--- config.mk ---
export PLATFORM = asap7
export DESIGN_NAME = mips_phase_gen_flat
export DESIGN_NICKNAME = d
export VERILOG_FILES = /design/src/rtl/mips_phase_gen_if.sv /design/src/rtl/mips_phase_gen.sv /design/src/flat_wrapper.sv
export SDC_FILE = /design/constraint.sdc
export NUM_CORES = 1
export LEC_CHECK = 0
export BUFFER_PORTS_ARGS = -buffer_cell BUFx2_ASAP7_75t_R
export CAP_MARGIN = 20
export CORE_AREA = 0.8 0.8 9.5 9.7
export CORNER = TC
export CTS_BUF_LIST = BUFx2_ASAP7_75t_R
export DETAILED_ROUTE_END_ITERATION = 8
export DIE_AREA = 0 0 10.3 10.5
export PLACE_DENSITY = 0.77
export SLEW_MARGIN = 0
export SYNTH_ARGS = -nofsm -noshare
export SYNTH_HDL_FRONTEND = slang
export SYNTH_SLANG_ARGS = --single-unit
--- constraint.sdc ---
# times in ps, capacitances in fF
create_clock -name i_clk -period 480 [get_ports i_clk]
set_input_delay 96 -clock i_clk [delete_from_list [all_inputs] [get_ports i_clk]]
set_output_delay 96 -clock i_clk [all_outputs]
set_load 3 [all_outputs]
--- src/rtl/mips_phase_gen_if.sv ---
// mips_phase_gen_if: control and status bundle of the multi-phase enable
// generator. The master side (sequencer / test driver) drives the run
// controls; the slave side (mips_phase_gen) returns the phase enables and
// run status. Optional build macro PHASE_GEN_STEP_EN adds single-step controls.

interface mips_phase_gen_if #(
    parameter int NUM_PHASES = 2,
    parameter int CNT_W      = 16
);
    localparam int IDX_W = $clog2(NUM_PHASES);

    logic                  i_start;
    logic                  i_stop;
    logic                  i_stall;
    logic [CNT_W-1:0]      i_budget;
`ifdef PHASE_GEN_STEP_EN
    logic                  i_step_mode;
    logic                  i_step;
`endif
    logic [NUM_PHASES-1:0] o_phase_en;
    logic [IDX_W-1:0]      o_phase_idx;
    logic [CNT_W-1:0]      o_round_cnt;
    logic                  o_running;
    logic                  o_done;

`ifdef PHASE_GEN_STEP_EN
    modport master (
        output i_start, i_stop, i_stall, i_budget, i_step_mode, i_step,
        input  o_phase_en, o_phase_idx, o_round_cnt, o_running, o_done
    );
    modport slave (
        input  i_start, i_stop, i_stall, i_budget, i_step_mode, i_step,
        output o_phase_en, o_phase_idx, o_round_cnt, o_running, o_done
    );
`else
    modport master (
        output i_start, i_stop, i_stall, i_budget,
        input  o_phase_en, o_phase_idx, o_round_cnt, o_running, o_done
    );
    modport slave (
        input  i_start, i_stop, i_stall, i_budget,
        output o_phase_en, o_phase_idx, o_round_cnt, o_running, o_done
    );
`endif

endinterface

--- src/rtl/mips_phase_gen.sv ---
// mips_phase_gen: NUM_PHASES non-overlapping one-hot phase enables derived
// from one clock, each high for PULSE_CYCLES and followed by GAP_CYCLES of
// all-low. Runs for a latched round budget (0 = free-run) with stall, stop and
// a sticky done flag.
// Build option: define PHASE_GEN_STEP_EN to add step_mode/step inputs and a
// HOLD state that parks the generator after every phase until a step pulse.
//
// state   | meaning
// --------+-----------------------------------------------------------------
// S_IDLE  | no run; waiting for start
// S_PULSE | phase enable r_idx is high, r_tmr counts remaining pulse cycles
// S_GAP   | all enables low, r_tmr counts remaining gap cycles
// S_DONE  | budget consumed; done held until start or stop
// S_HOLD  | (step build only) parked between phases until step

module mips_phase_gen #(
    parameter int NUM_PHASES   = 2,
    parameter int PULSE_CYCLES = 1,
    parameter int GAP_CYCLES   = 1,
    parameter int CNT_W        = 16
) (
    input  logic           i_clk,
    input  logic           i_rst,
    mips_phase_gen_if.slave io_bus
);

    localparam int IDX_W   = $clog2(NUM_PHASES);
    localparam int TMR_MAX = (PULSE_CYCLES > GAP_CYCLES) ? PULSE_CYCLES : GAP_CYCLES;
    localparam int TMR_W   = (TMR_MAX > 1) ? $clog2(TMR_MAX) : 1;

    localparam logic [TMR_W-1:0] PULSE_LOAD = TMR_W'(PULSE_CYCLES - 1);
    localparam logic [TMR_W-1:0] GAP_LOAD   = TMR_W'((GAP_CYCLES > 0) ? GAP_CYCLES - 1 : 0);
    localparam logic [IDX_W-1:0] LAST_IDX   = IDX_W'(NUM_PHASES - 1);
    localparam bit               HAS_GAP    = (GAP_CYCLES > 0);

    typedef enum logic [2:0] {
        S_IDLE,
        S_PULSE,
        S_GAP,
`ifdef PHASE_GEN_STEP_EN
        S_HOLD,
`endif
        S_DONE
    } state_t;

    state_t                r_state;
    logic [TMR_W-1:0]      r_tmr;
    logic [IDX_W-1:0]      r_idx;
    logic [CNT_W-1:0]      r_round;
    logic [CNT_W-1:0]      r_budget;
    logic [NUM_PHASES-1:0] r_phase_en;
    logic                  r_running;
    logic                  r_done;

    logic                  w_seg_end;
    logic                  w_last_phase;
    logic [IDX_W-1:0]      w_next_idx;
    logic [CNT_W-1:0]      w_next_round;
    logic                  w_budget_hit;
    logic [NUM_PHASES-1:0] w_next_onehot;
`ifdef PHASE_GEN_STEP_EN
    logic [NUM_PHASES-1:0] w_cur_onehot;
    logic                  w_hold_done;
`endif

    // Down-counter reaches terminal count on the last cycle of a pulse or gap.
    assign w_seg_end     = (r_tmr == '0);
    assign w_last_phase  = (r_idx == LAST_IDX);
    assign w_next_idx    = w_last_phase ? '0 : r_idx + IDX_W'(1);
    assign w_next_round  = w_last_phase ? r_round + CNT_W'(1) : r_round;
    // Budget is only consumed when a full round closes; a zero budget never matches.
    assign w_budget_hit  = w_last_phase && (r_budget != '0) && (w_next_round == r_budget);
    assign w_next_onehot = {{(NUM_PHASES-1){1'b0}}, 1'b1} << w_next_idx;
`ifdef PHASE_GEN_STEP_EN
    assign w_cur_onehot  = {{(NUM_PHASES-1){1'b0}}, 1'b1} << r_idx;
    // In HOLD the round count has already advanced, so an exhausted budget shows here.
    assign w_hold_done   = (r_budget != '0) && (r_round == r_budget);
`endif

    // Phase sequencer: state, timers, counters and registered outputs.
    always_ff @(posedge i_clk) begin
        if (i_rst) begin
            r_state    <= S_IDLE;
            r_tmr      <= '0;
            r_idx      <= '0;
            r_round    <= '0;
            r_budget   <= '0;
            r_phase_en <= '0;
            r_running  <= 1'b0;
            r_done     <= 1'b0;
        end else if (io_bus.i_stop) begin
            r_state    <= S_IDLE;
            r_phase_en <= '0;
            r_running  <= 1'b0;
            r_done     <= 1'b0;
        end else begin
            case (r_state)
                S_IDLE, S_DONE: begin
                    if (io_bus.i_start) begin
                        r_state    <= S_PULSE;
                        r_tmr      <= PULSE_LOAD;
                        r_idx      <= '0;
                        r_round    <= '0;
                        r_budget   <= io_bus.i_budget;
                        r_phase_en <= {{(NUM_PHASES-1){1'b0}}, 1'b1};
                        r_running  <= 1'b1;
                        r_done     <= 1'b0;
                    end
                end
                S_PULSE, S_GAP: begin
                    if (!io_bus.i_stall) begin
                        if (!w_seg_end) begin
                            r_tmr <= r_tmr - TMR_W'(1);
                        end else if ((r_state == S_PULSE) && HAS_GAP) begin
                            r_state    <= S_GAP;
                            r_tmr      <= GAP_LOAD;
                            r_phase_en <= '0;
                        end else begin
                            // End of a gap (or of a pulse when there is no gap).
                            r_idx   <= w_next_idx;
                            r_round <= w_next_round;
`ifdef PHASE_GEN_STEP_EN
                            if (io_bus.i_step_mode) begin
                                r_state    <= S_HOLD;
                                r_phase_en <= '0;
                            end else
`endif
                            if (w_budget_hit) begin
                                r_state    <= S_DONE;
                                r_idx      <= LAST_IDX;
                                r_phase_en <= '0;
                                r_running  <= 1'b0;
                                r_done     <= 1'b1;
                            end else begin
                                r_state    <= S_PULSE;
                                r_tmr      <= PULSE_LOAD;
                                r_phase_en <= w_next_onehot;
                            end
                        end
                    end
                end
`ifdef PHASE_GEN_STEP_EN
                S_HOLD: begin
                    if (io_bus.i_step) begin
                        if (w_hold_done) begin
                            r_state    <= S_DONE;
                            r_idx      <= LAST_IDX;
                            r_running  <= 1'b0;
                            r_done     <= 1'b1;
                        end else begin
                            r_state    <= S_PULSE;
                            r_tmr      <= PULSE_LOAD;
                            r_phase_en <= w_cur_onehot;
                        end
                    end
                end
`endif
                default: begin
                    r_state    <= S_IDLE;
                    r_phase_en <= '0;
                    r_running  <= 1'b0;
                    r_done     <= 1'b0;
                end
            endcase
        end
    end

    // Stall masks the enables in the same cycle; the registered enable is
    // untouched so the pulse picks up where it left off.
    assign io_bus.o_phase_en  = r_phase_en & {NUM_PHASES{~io_bus.i_stall}};
    assign io_bus.o_phase_idx = r_idx;
    assign io_bus.o_round_cnt = r_round;
    assign io_bus.o_running   = r_running;
    assign io_bus.o_done      = r_done;

endmodule

--- src/flat_wrapper.sv ---
// flat-port wrapper written by rule: the top's interface ports become plain ports
module mips_phase_gen_flat 
#(
    parameter int NUM_PHASES   = 2,
    parameter int PULSE_CYCLES = 1,
    parameter int GAP_CYCLES   = 1,
    parameter int CNT_W        = 16
)
  (i_clk, i_rst, io_bus_i_start, io_bus_i_stop, io_bus_i_stall, io_bus_i_budget, io_bus_o_phase_en, io_bus_o_phase_idx, io_bus_o_round_cnt, io_bus_o_running, io_bus_o_done);
  mips_phase_gen_if #(.NUM_PHASES(NUM_PHASES), .CNT_W(CNT_W)) io_bus_i ();
  input  logic i_clk;
  input  logic i_rst;
  input wire logic [$bits(io_bus_i.i_start)-1:0] io_bus_i_start;
  input wire logic [$bits(io_bus_i.i_stop)-1:0] io_bus_i_stop;
  input wire logic [$bits(io_bus_i.i_stall)-1:0] io_bus_i_stall;
  input wire logic [$bits(io_bus_i.i_budget)-1:0] io_bus_i_budget;
  output wire logic [$bits(io_bus_i.o_phase_en)-1:0] io_bus_o_phase_en;
  output wire logic [$bits(io_bus_i.o_phase_idx)-1:0] io_bus_o_phase_idx;
  output wire logic [$bits(io_bus_i.o_round_cnt)-1:0] io_bus_o_round_cnt;
  output wire logic [$bits(io_bus_i.o_running)-1:0] io_bus_o_running;
  output wire logic [$bits(io_bus_i.o_done)-1:0] io_bus_o_done;
  assign io_bus_i.i_start = io_bus_i_start;
  assign io_bus_i.i_stop = io_bus_i_stop;
  assign io_bus_i.i_stall = io_bus_i_stall;
  assign io_bus_i.i_budget = io_bus_i_budget;
  assign io_bus_o_phase_en = io_bus_i.o_phase_en;
  assign io_bus_o_phase_idx = io_bus_i.o_phase_idx;
  assign io_bus_o_round_cnt = io_bus_i.o_round_cnt;
  assign io_bus_o_running = io_bus_i.o_running;
  assign io_bus_o_done = io_bus_i.o_done;
  mips_phase_gen #(.NUM_PHASES(NUM_PHASES), .PULSE_CYCLES(PULSE_CYCLES), .GAP_CYCLES(GAP_CYCLES), .CNT_W(CNT_W)) u_core (.i_clk(i_clk), .i_rst(i_rst), .io_bus(io_bus_i));
endmodule
==> results of run 1 <==
-- cell usage after synthesis (all sizes together) (7+ instances only) --
| library cell | n |
|---|---|
| INV | 30 |
| OR3 | 16 |
| NOR2 | 15 |
| DFFHQN | 39 |
| AOI21 | 10 |
| OR4 | 7 |
| OA21 | 16 |
| OAI21 | 8 |
| XNOR2 | 18 |
| AO21 | 15 |
| NAND2 | 34 |
| OA211 | 21 |
| AND2 | 7 |
| AND5 | 7 |
| BUF | 21 |
-- final cells by class --
cell class,instances,area (µm²),area share [%]
clock buffer,5,0.365,0.894
clock inverter,3,0.190,0.465
inverter,30,1.31,3.22
multi-input combinational,208,22.2,54.5
sequential,39,11.4,27.9
tap,64,1.87,4.58
timing repair buffer,46,3.43,8.41
-- worst register-to-register path, stage by stage, from the launching register on --
cell and delay (ps):
DFFHQNx1 77, OR4x1 56, OR5x1 84, OR3x1 53
AO22x1 32, AO22x2 28, AND5x1 25, OAI21x1 17
AO33x2 32
-- kinds of logic (layout without fill, tap and decap cells) --
group	after synthesis	after routing	synth area share, %
AO/OA/AOI/OAI	78	78	23.5
XOR/XNOR	21	21	9.26
buffers and inverters	51	84	8.39
flip-flops	39	39	31.0
AND/OR/NAND/NOR	109	109	27.8
-- routing by layer --
layer	share of wire [%]	up-vias	wire, µm
M1	-	1091	-
M2	40	1467	285
M3	48	179	338
M4	8.9	23	63
M5	2.4	0	17
M6	0	0	0
M7	0	-	0
-- state kept, by name (all words and copies together), names as in the netlist --
register and count:
u_core.io_bus.o_round_cnt 16, u_core.r_budget 16, u_core.io_bus.o_running 1, u_core.io_bus.o_phase_idx 1, u_core.r_state 2, u_core.io_bus.o_done 1
u_core.r_phase_en 2
-- stage by stage --
step / cell area, µm² / total power [W] / cells / hold slack, ps / utilization, %
2_1_floorplan: 36.7 / 0.000137 / 298 / 67.8 / -
3_3_place_gp: 40.2 / 0.000142 / 387 / 69.4 / 53.8
3_5_place_dp: 40.2 / 0.000143 / 387 / 70.3 / 53.8
4_1_cts: 40.8 / 0.000185 / 395 / 65.0 / 54.6
5_1_grt: 40.8 / 0.000190 / 395 / 63.0 / 54.6
6_report: 40.8 / 0.000184 / 395 / 66.6 / 54.6
-- where the power goes --
part,internal [W],switching (W)
sequential,0.0000998,0.00000472
combinational,0.0000177,0.0000162
clock,0.0000126,0.0000332
-- final timing paths --
kind,depth (start not counted),endpoint,from
max,8,u_core.r_phase_en[0],u_core.io_bus.o_round_cnt[8]
min,2,u_core.r_budget[5],io_bus_i_budget[5]
max reg2reg,8,u_core.r_phase_en[0],u_core.io_bus.o_round_cnt[8]
min reg2reg,2,u_core.io_bus.o_running,u_core.io_bus.o_running
==> flow_summary.json, run 1 <==
{
  "synth_fp_nets": 319,
  "finalWirelength_um": 705,
  "period_minus_slack_ps": 415,
  "synth_seq_cells": 39,
  "dp_hpwl_um": 523,
  "synth_top_cell_by_area": "DFFHQNx1",
  "gr_util_m3_pct": 16.7,
  "global_route.overflow_total": 0,
  "grt_pass1_vias": 2515,
  "num_vias": 2760,
  "cts.clk_slew.worst_paths_ps": 38,
  "post_cts_resized": 0,
  "worst_pin_slew_ps": 152,
  "post_synthesis_area_per_instance_um2": 0.123,
  "synth_async_sr_flop_share_pct": 0,
  "grt_pass1_wl_um": 1160,
  "firstDrtPassIters": 4,
  "worst_ep_arrival_ps": 457,
  "detail-route-antenna-nets": 0,
  "cts_hold_repair.buffers": 0,
  "min-delay-path-class": "in2reg",
  "vdd.ir_drop.worst_uv": 1260,
  "antenna_cells_inserted": 0,
  "busiest_layer": "M2",
  "drt_drc_violations_left": 0,
  "cts_sink_cnt": 39,
  "grt_use_m2_pct": 18.5,
  "critical_path_buffer_and_inverter_count": 0,
  "gr-usage-all-layers_pct": 8.12,
  "worst-endpoint-required_ps": 522,
  "timing.fmax_ghz": 2.41,
  "synthCells": 298,
  "floorplan.initialDensity_pct": 49.1,
  "max_stage_delay_ps": 83,
  "final.setup.worst_slack_ps": 64.8,
  "routedWlPerCell_um": 1.78,
  "critPathSlowestCell": "OR5x1",
  "power.static_leakage_nw": 37.0,
  "insertion_delay_ps": 55,
  "synth_area_um2": 36.7,
  "area_growth_syn_to_layout_pct": 11.1,
  "max-cap-violations": 0,
  "final_cell_mix": "BUFx2, DFFHQNx1, NAND2x1",
  "dp_worst_setup_slack_ps": 71.5,
  "timing_max_transition_violations_final": 0,
  "h-tree-depth": 2,
  "cts.path.max_buffers": 2,
  "io_pins": 42,
  "floorplan.die_area_um2": 108,
  "power-per-cell-area_nw_per_um2": 4520,
  "outcome": "finished clean",
  "cp_max_fo": 10,
  "numCtsBuffers": 5,
  "floorplan.die.height_um": 10.5,
  "first_iter_violations": 37,
  "cp_cell_sequence": "OR4x1, OR5x1, OR3x1, AO22x1, AO22x2, AND5x1, OAI21x1, AO33x2",
  "cp_top_family": "simple AND/OR/NAND/NOR gates",
  "layout.cells.most_common": "BUFx2",
  "num_rows": 32,
  "average_vias_per_placed_instance": 6.99,
  "post-cts-setup-buffers": 0,
  "clock_tree.root_cell": "BUFx2",
  "dieWidth_um": 10.3,
  "synth_top_area_share_pct": 31.0,
  "report.final.setup_viol": 0,
  "grt_use_m4_pct": 2.02,
  "slew-limit-headroom_pct": 52.4,
  "final_layout_size_suffix_gt1_share_pct": 37.8,
  "unrepaired_setup_endpoints_after_global_routing": "false",
  "period_share_pct": 86.5,
  "synth-seq-area-share_pct": 31.0,
  "cts_tree": "built",
  "grt_max_degree": 33,
  "synth.lib_cells_used.distinct": 31,
  "skew_final_ps": 5.68,
  "core_area_um2": 74.6,
  "worst-setup-path-type": "reg2reg",
  "buffer_ports.inserted": 41,
  "nNetsFinal": 351,
  "synth_ff_type": "DFFHQNx1",
  "timing.final.hold_violations": 0,
  "timing.critical_path.to_type": "flop",
  "synth.yosys.warnings": 1,
  "tns_ps": 0,
  "critical_path.startpoint_type": "flop",
  "synth.top_cells.by_area": "DFFHQNx1, NAND2x1, XNOR2x2",
  "setup_slack_on_the_worst_flop_to_flop_path_ps": 65,
  "fillerInstances": 388,
  "place_congestion": 0.568
}
Note: power is estimated with default switching activity, not from simulation.
==> run 2: changes to the inputs <==
CORE_AREA = 0.8 0.8 7 13.3   (was 0.8 0.8 9.5 9.7)
DIE_AREA = 0 0 7.8 14.1   (was 0 0 10.3 10.5)
PLACE_DENSITY = 0.76   (was 0.77)
==> run 2 against run 1 <==
Total power shrank 2.1%. Sequential power is essentially flat. Register-to-register slack gained 2 ps. Clock skew shrank 1.4 ps. Critical path depth is the same. Worst hold slack gained 1.7 ps. Die area grew 1.7%. Via count shrank 4.1%. Core utilization shrank 0.38 points. Critical path type unchanged. Critical endpoint unchanged. Largest power group unchanged.
==> flow_summary.json, run 2 (synthesis gave the netlist of run 1 again) <==
{
  "first_iter_violations": 44,
  "clock_tree.root_cell": "BUFx2",
  "max-cap-violations": 0,
  "nNetsFinal": 351,
  "slew-limit-headroom_pct": 54.0,
  "finalInstanceArea_um2": 41.5,
  "global_route.overflow_total": 0,
  "final_layout_size_suffix_gt1_share_pct": 37.4,
  "worst_ep_arrival_ps": 455,
  "num_vias": 2648,
  "post_cts_resized": 0,
  "timing.critical_path.to_type": "flop",
  "placement.cell_area_um2": 41.0,
  "average_vias_per_placed_instance": 6.29,
  "worst-setup-path-type": "reg2reg",
  "core_area_um2": 76.5,
  "floorplan.die_area_um2": 110,
  "reg2regPathDepth": 8,
  "grt_max_degree": 33,
  "outcome": "finished clean",
  "num_rows": 46,
  "dp_worst_setup_slack_ps": 69.0,
  "multi_input_comb_area_um2": 22.2,
  "unrepaired_setup_endpoints_after_global_routing": "false",
  "final.setup.worst_slack_ps": 66.5,
  "io_pins": 42,
  "routedWlPerCell_um": 1.70,
  "period_minus_slack_ps": 414,
  "layout.core_utilization_pct": 54.2,
  "report.final.setup_viol": 0,
  "cts.clk_slew.worst_paths_ps": 33,
  "finalWirelength_um": 715,
  "min-delay-path-class": "reg2reg",
  "grt_pass1_vias": 2572,
  "fillerInstances": 429,
  "final_cell_mix": "BUFx2, DFFHQNx1, NAND2x1",
  "vdd.ir_drop.worst_uv": 1110,
  "cp_max_fo": 10,
  "power-per-cell-area_nw_per_um2": 4350,
  "timing_max_transition_violations_final": 0,
  "cts.path.max_buffers": 2,
  "cts_hold_repair.buffers": 0,
  "critical_path.startpoint_type": "flop",
  "dieWidth_um": 7.80,
  "gr-usage-all-layers_pct": 8.39,
  "drt_drc_violations_left": 0,
  "worst_pin_slew_ps": 147,
  "detail-route-antenna-nets": 0,
  "worst-endpoint-required_ps": 521,
  "layout.cells.most_common": "BUFx2",
  "timing.final.hold_violations": 0,
  "layout.area.seq_um2": 11.4,
  "antenna_cells_inserted": 0,
  "floorplan.die.height_um": 14.1,
  "finalHoldWorstSlack_ps": 68.2,
  "area_growth_syn_to_layout_pct": 13.0,
  "numCtsBuffers": 5,
  "firstDrtPassIters": 4,
  "skew_final_ps": 4.25,
  "place_congestion": 0.524,
  "dp_hpwl_um": 546,
  "power.static_leakage_nw": 36.9,
  "h-tree-depth": 2,
  "cts_sink_cnt": 39,
  "period_share_pct": 86.2,
  "timing.fmax_ghz": 2.42,
  "floorplan.initialDensity_pct": 48.0,
  "cts_tree": "built",
  "timing.hold.worst_path_depth": 2,
  "post-cts-setup-buffers": 0,
  "tns_ps": 0,
  "buffer_ports.inserted": 41,
  "insertion_delay_ps": 53,
  "grt_pass1_wl_um": 1160
}
run 2: cell count changes in the layout (fill, tap and decap cells not counted), sizes merged:
cell and delta:
INV -3, BUF +1
run 2: area by class of cell:
type / count / share of cell area (%)
Multi-Input combinational cell: 208 / 53.6
Clock buffer: 6 / 1.06
Tap cell: 92 / 6.47
Timing Repair Buffer: 46 / 8.27
Sequential cell: 39 / 27.4
Inverter: 30 / 3.17
run 2: worst paths after layout:
path,endpoint,from,slack [ps]
setup / recovery,u_core.r_phase_en[0],u_core.io_bus.o_round_cnt[8],66
hold / removal,u_core.io_bus.o_running,u_core.io_bus.o_running,68
hold reg to reg,u_core.io_bus.o_running,u_core.io_bus.o_running,68
setup reg to reg,u_core.r_phase_en[0],u_core.io_bus.o_round_cnt[8],66
run 2: where the power goes:
| group | switching (W) | internal [W] | leakage [nW] |
|---|---|---|---|
| combinational | 0.0000162 | 0.0000177 | 27.9 |
| clock | 0.0000292 | 0.0000127 | 0.409 |
| sequential | 0.00000453 | 0.0000999 | 8.64 |
run 2: per-stage QoR:
| step | std cells | total power [W] |
|---|---|---|
| after floorplan | 298 | 0.000137 |
| after global placement | 415 | 0.000142 |
| after detailed placement | 415 | 0.000142 |
| after CTS | 421 | 0.000181 |
| after global routing | 421 | 0.000186 |
| final | 421 | 0.000180 |
run 2: per-layer routing:
layer | up-vias | routed length (µm) | part of all wire [%] | track usage, %
M7 | - | 0 | 0 | 0
M6 | 0 | 0 | 0 | 0
M5 | 0 | 19 | 2.7 | 2.68
M4 | 19 | 64 | 9.0 | 2.85
M3 | 120 | 378 | 53 | 18.4
M2 | 1420 | 252 | 35 | 16.6
M1 | 1089 | - | - | -
run 2: critical path, stage by stage (launching register included):
cell and delay, ps:
DFFHQNx1 75, OR4x1 56, OR5x1 83, OR3x1 51
AO22x1 33, AO22x2 29, AND5x1 25, OAI21x1 16
AO33x2 31
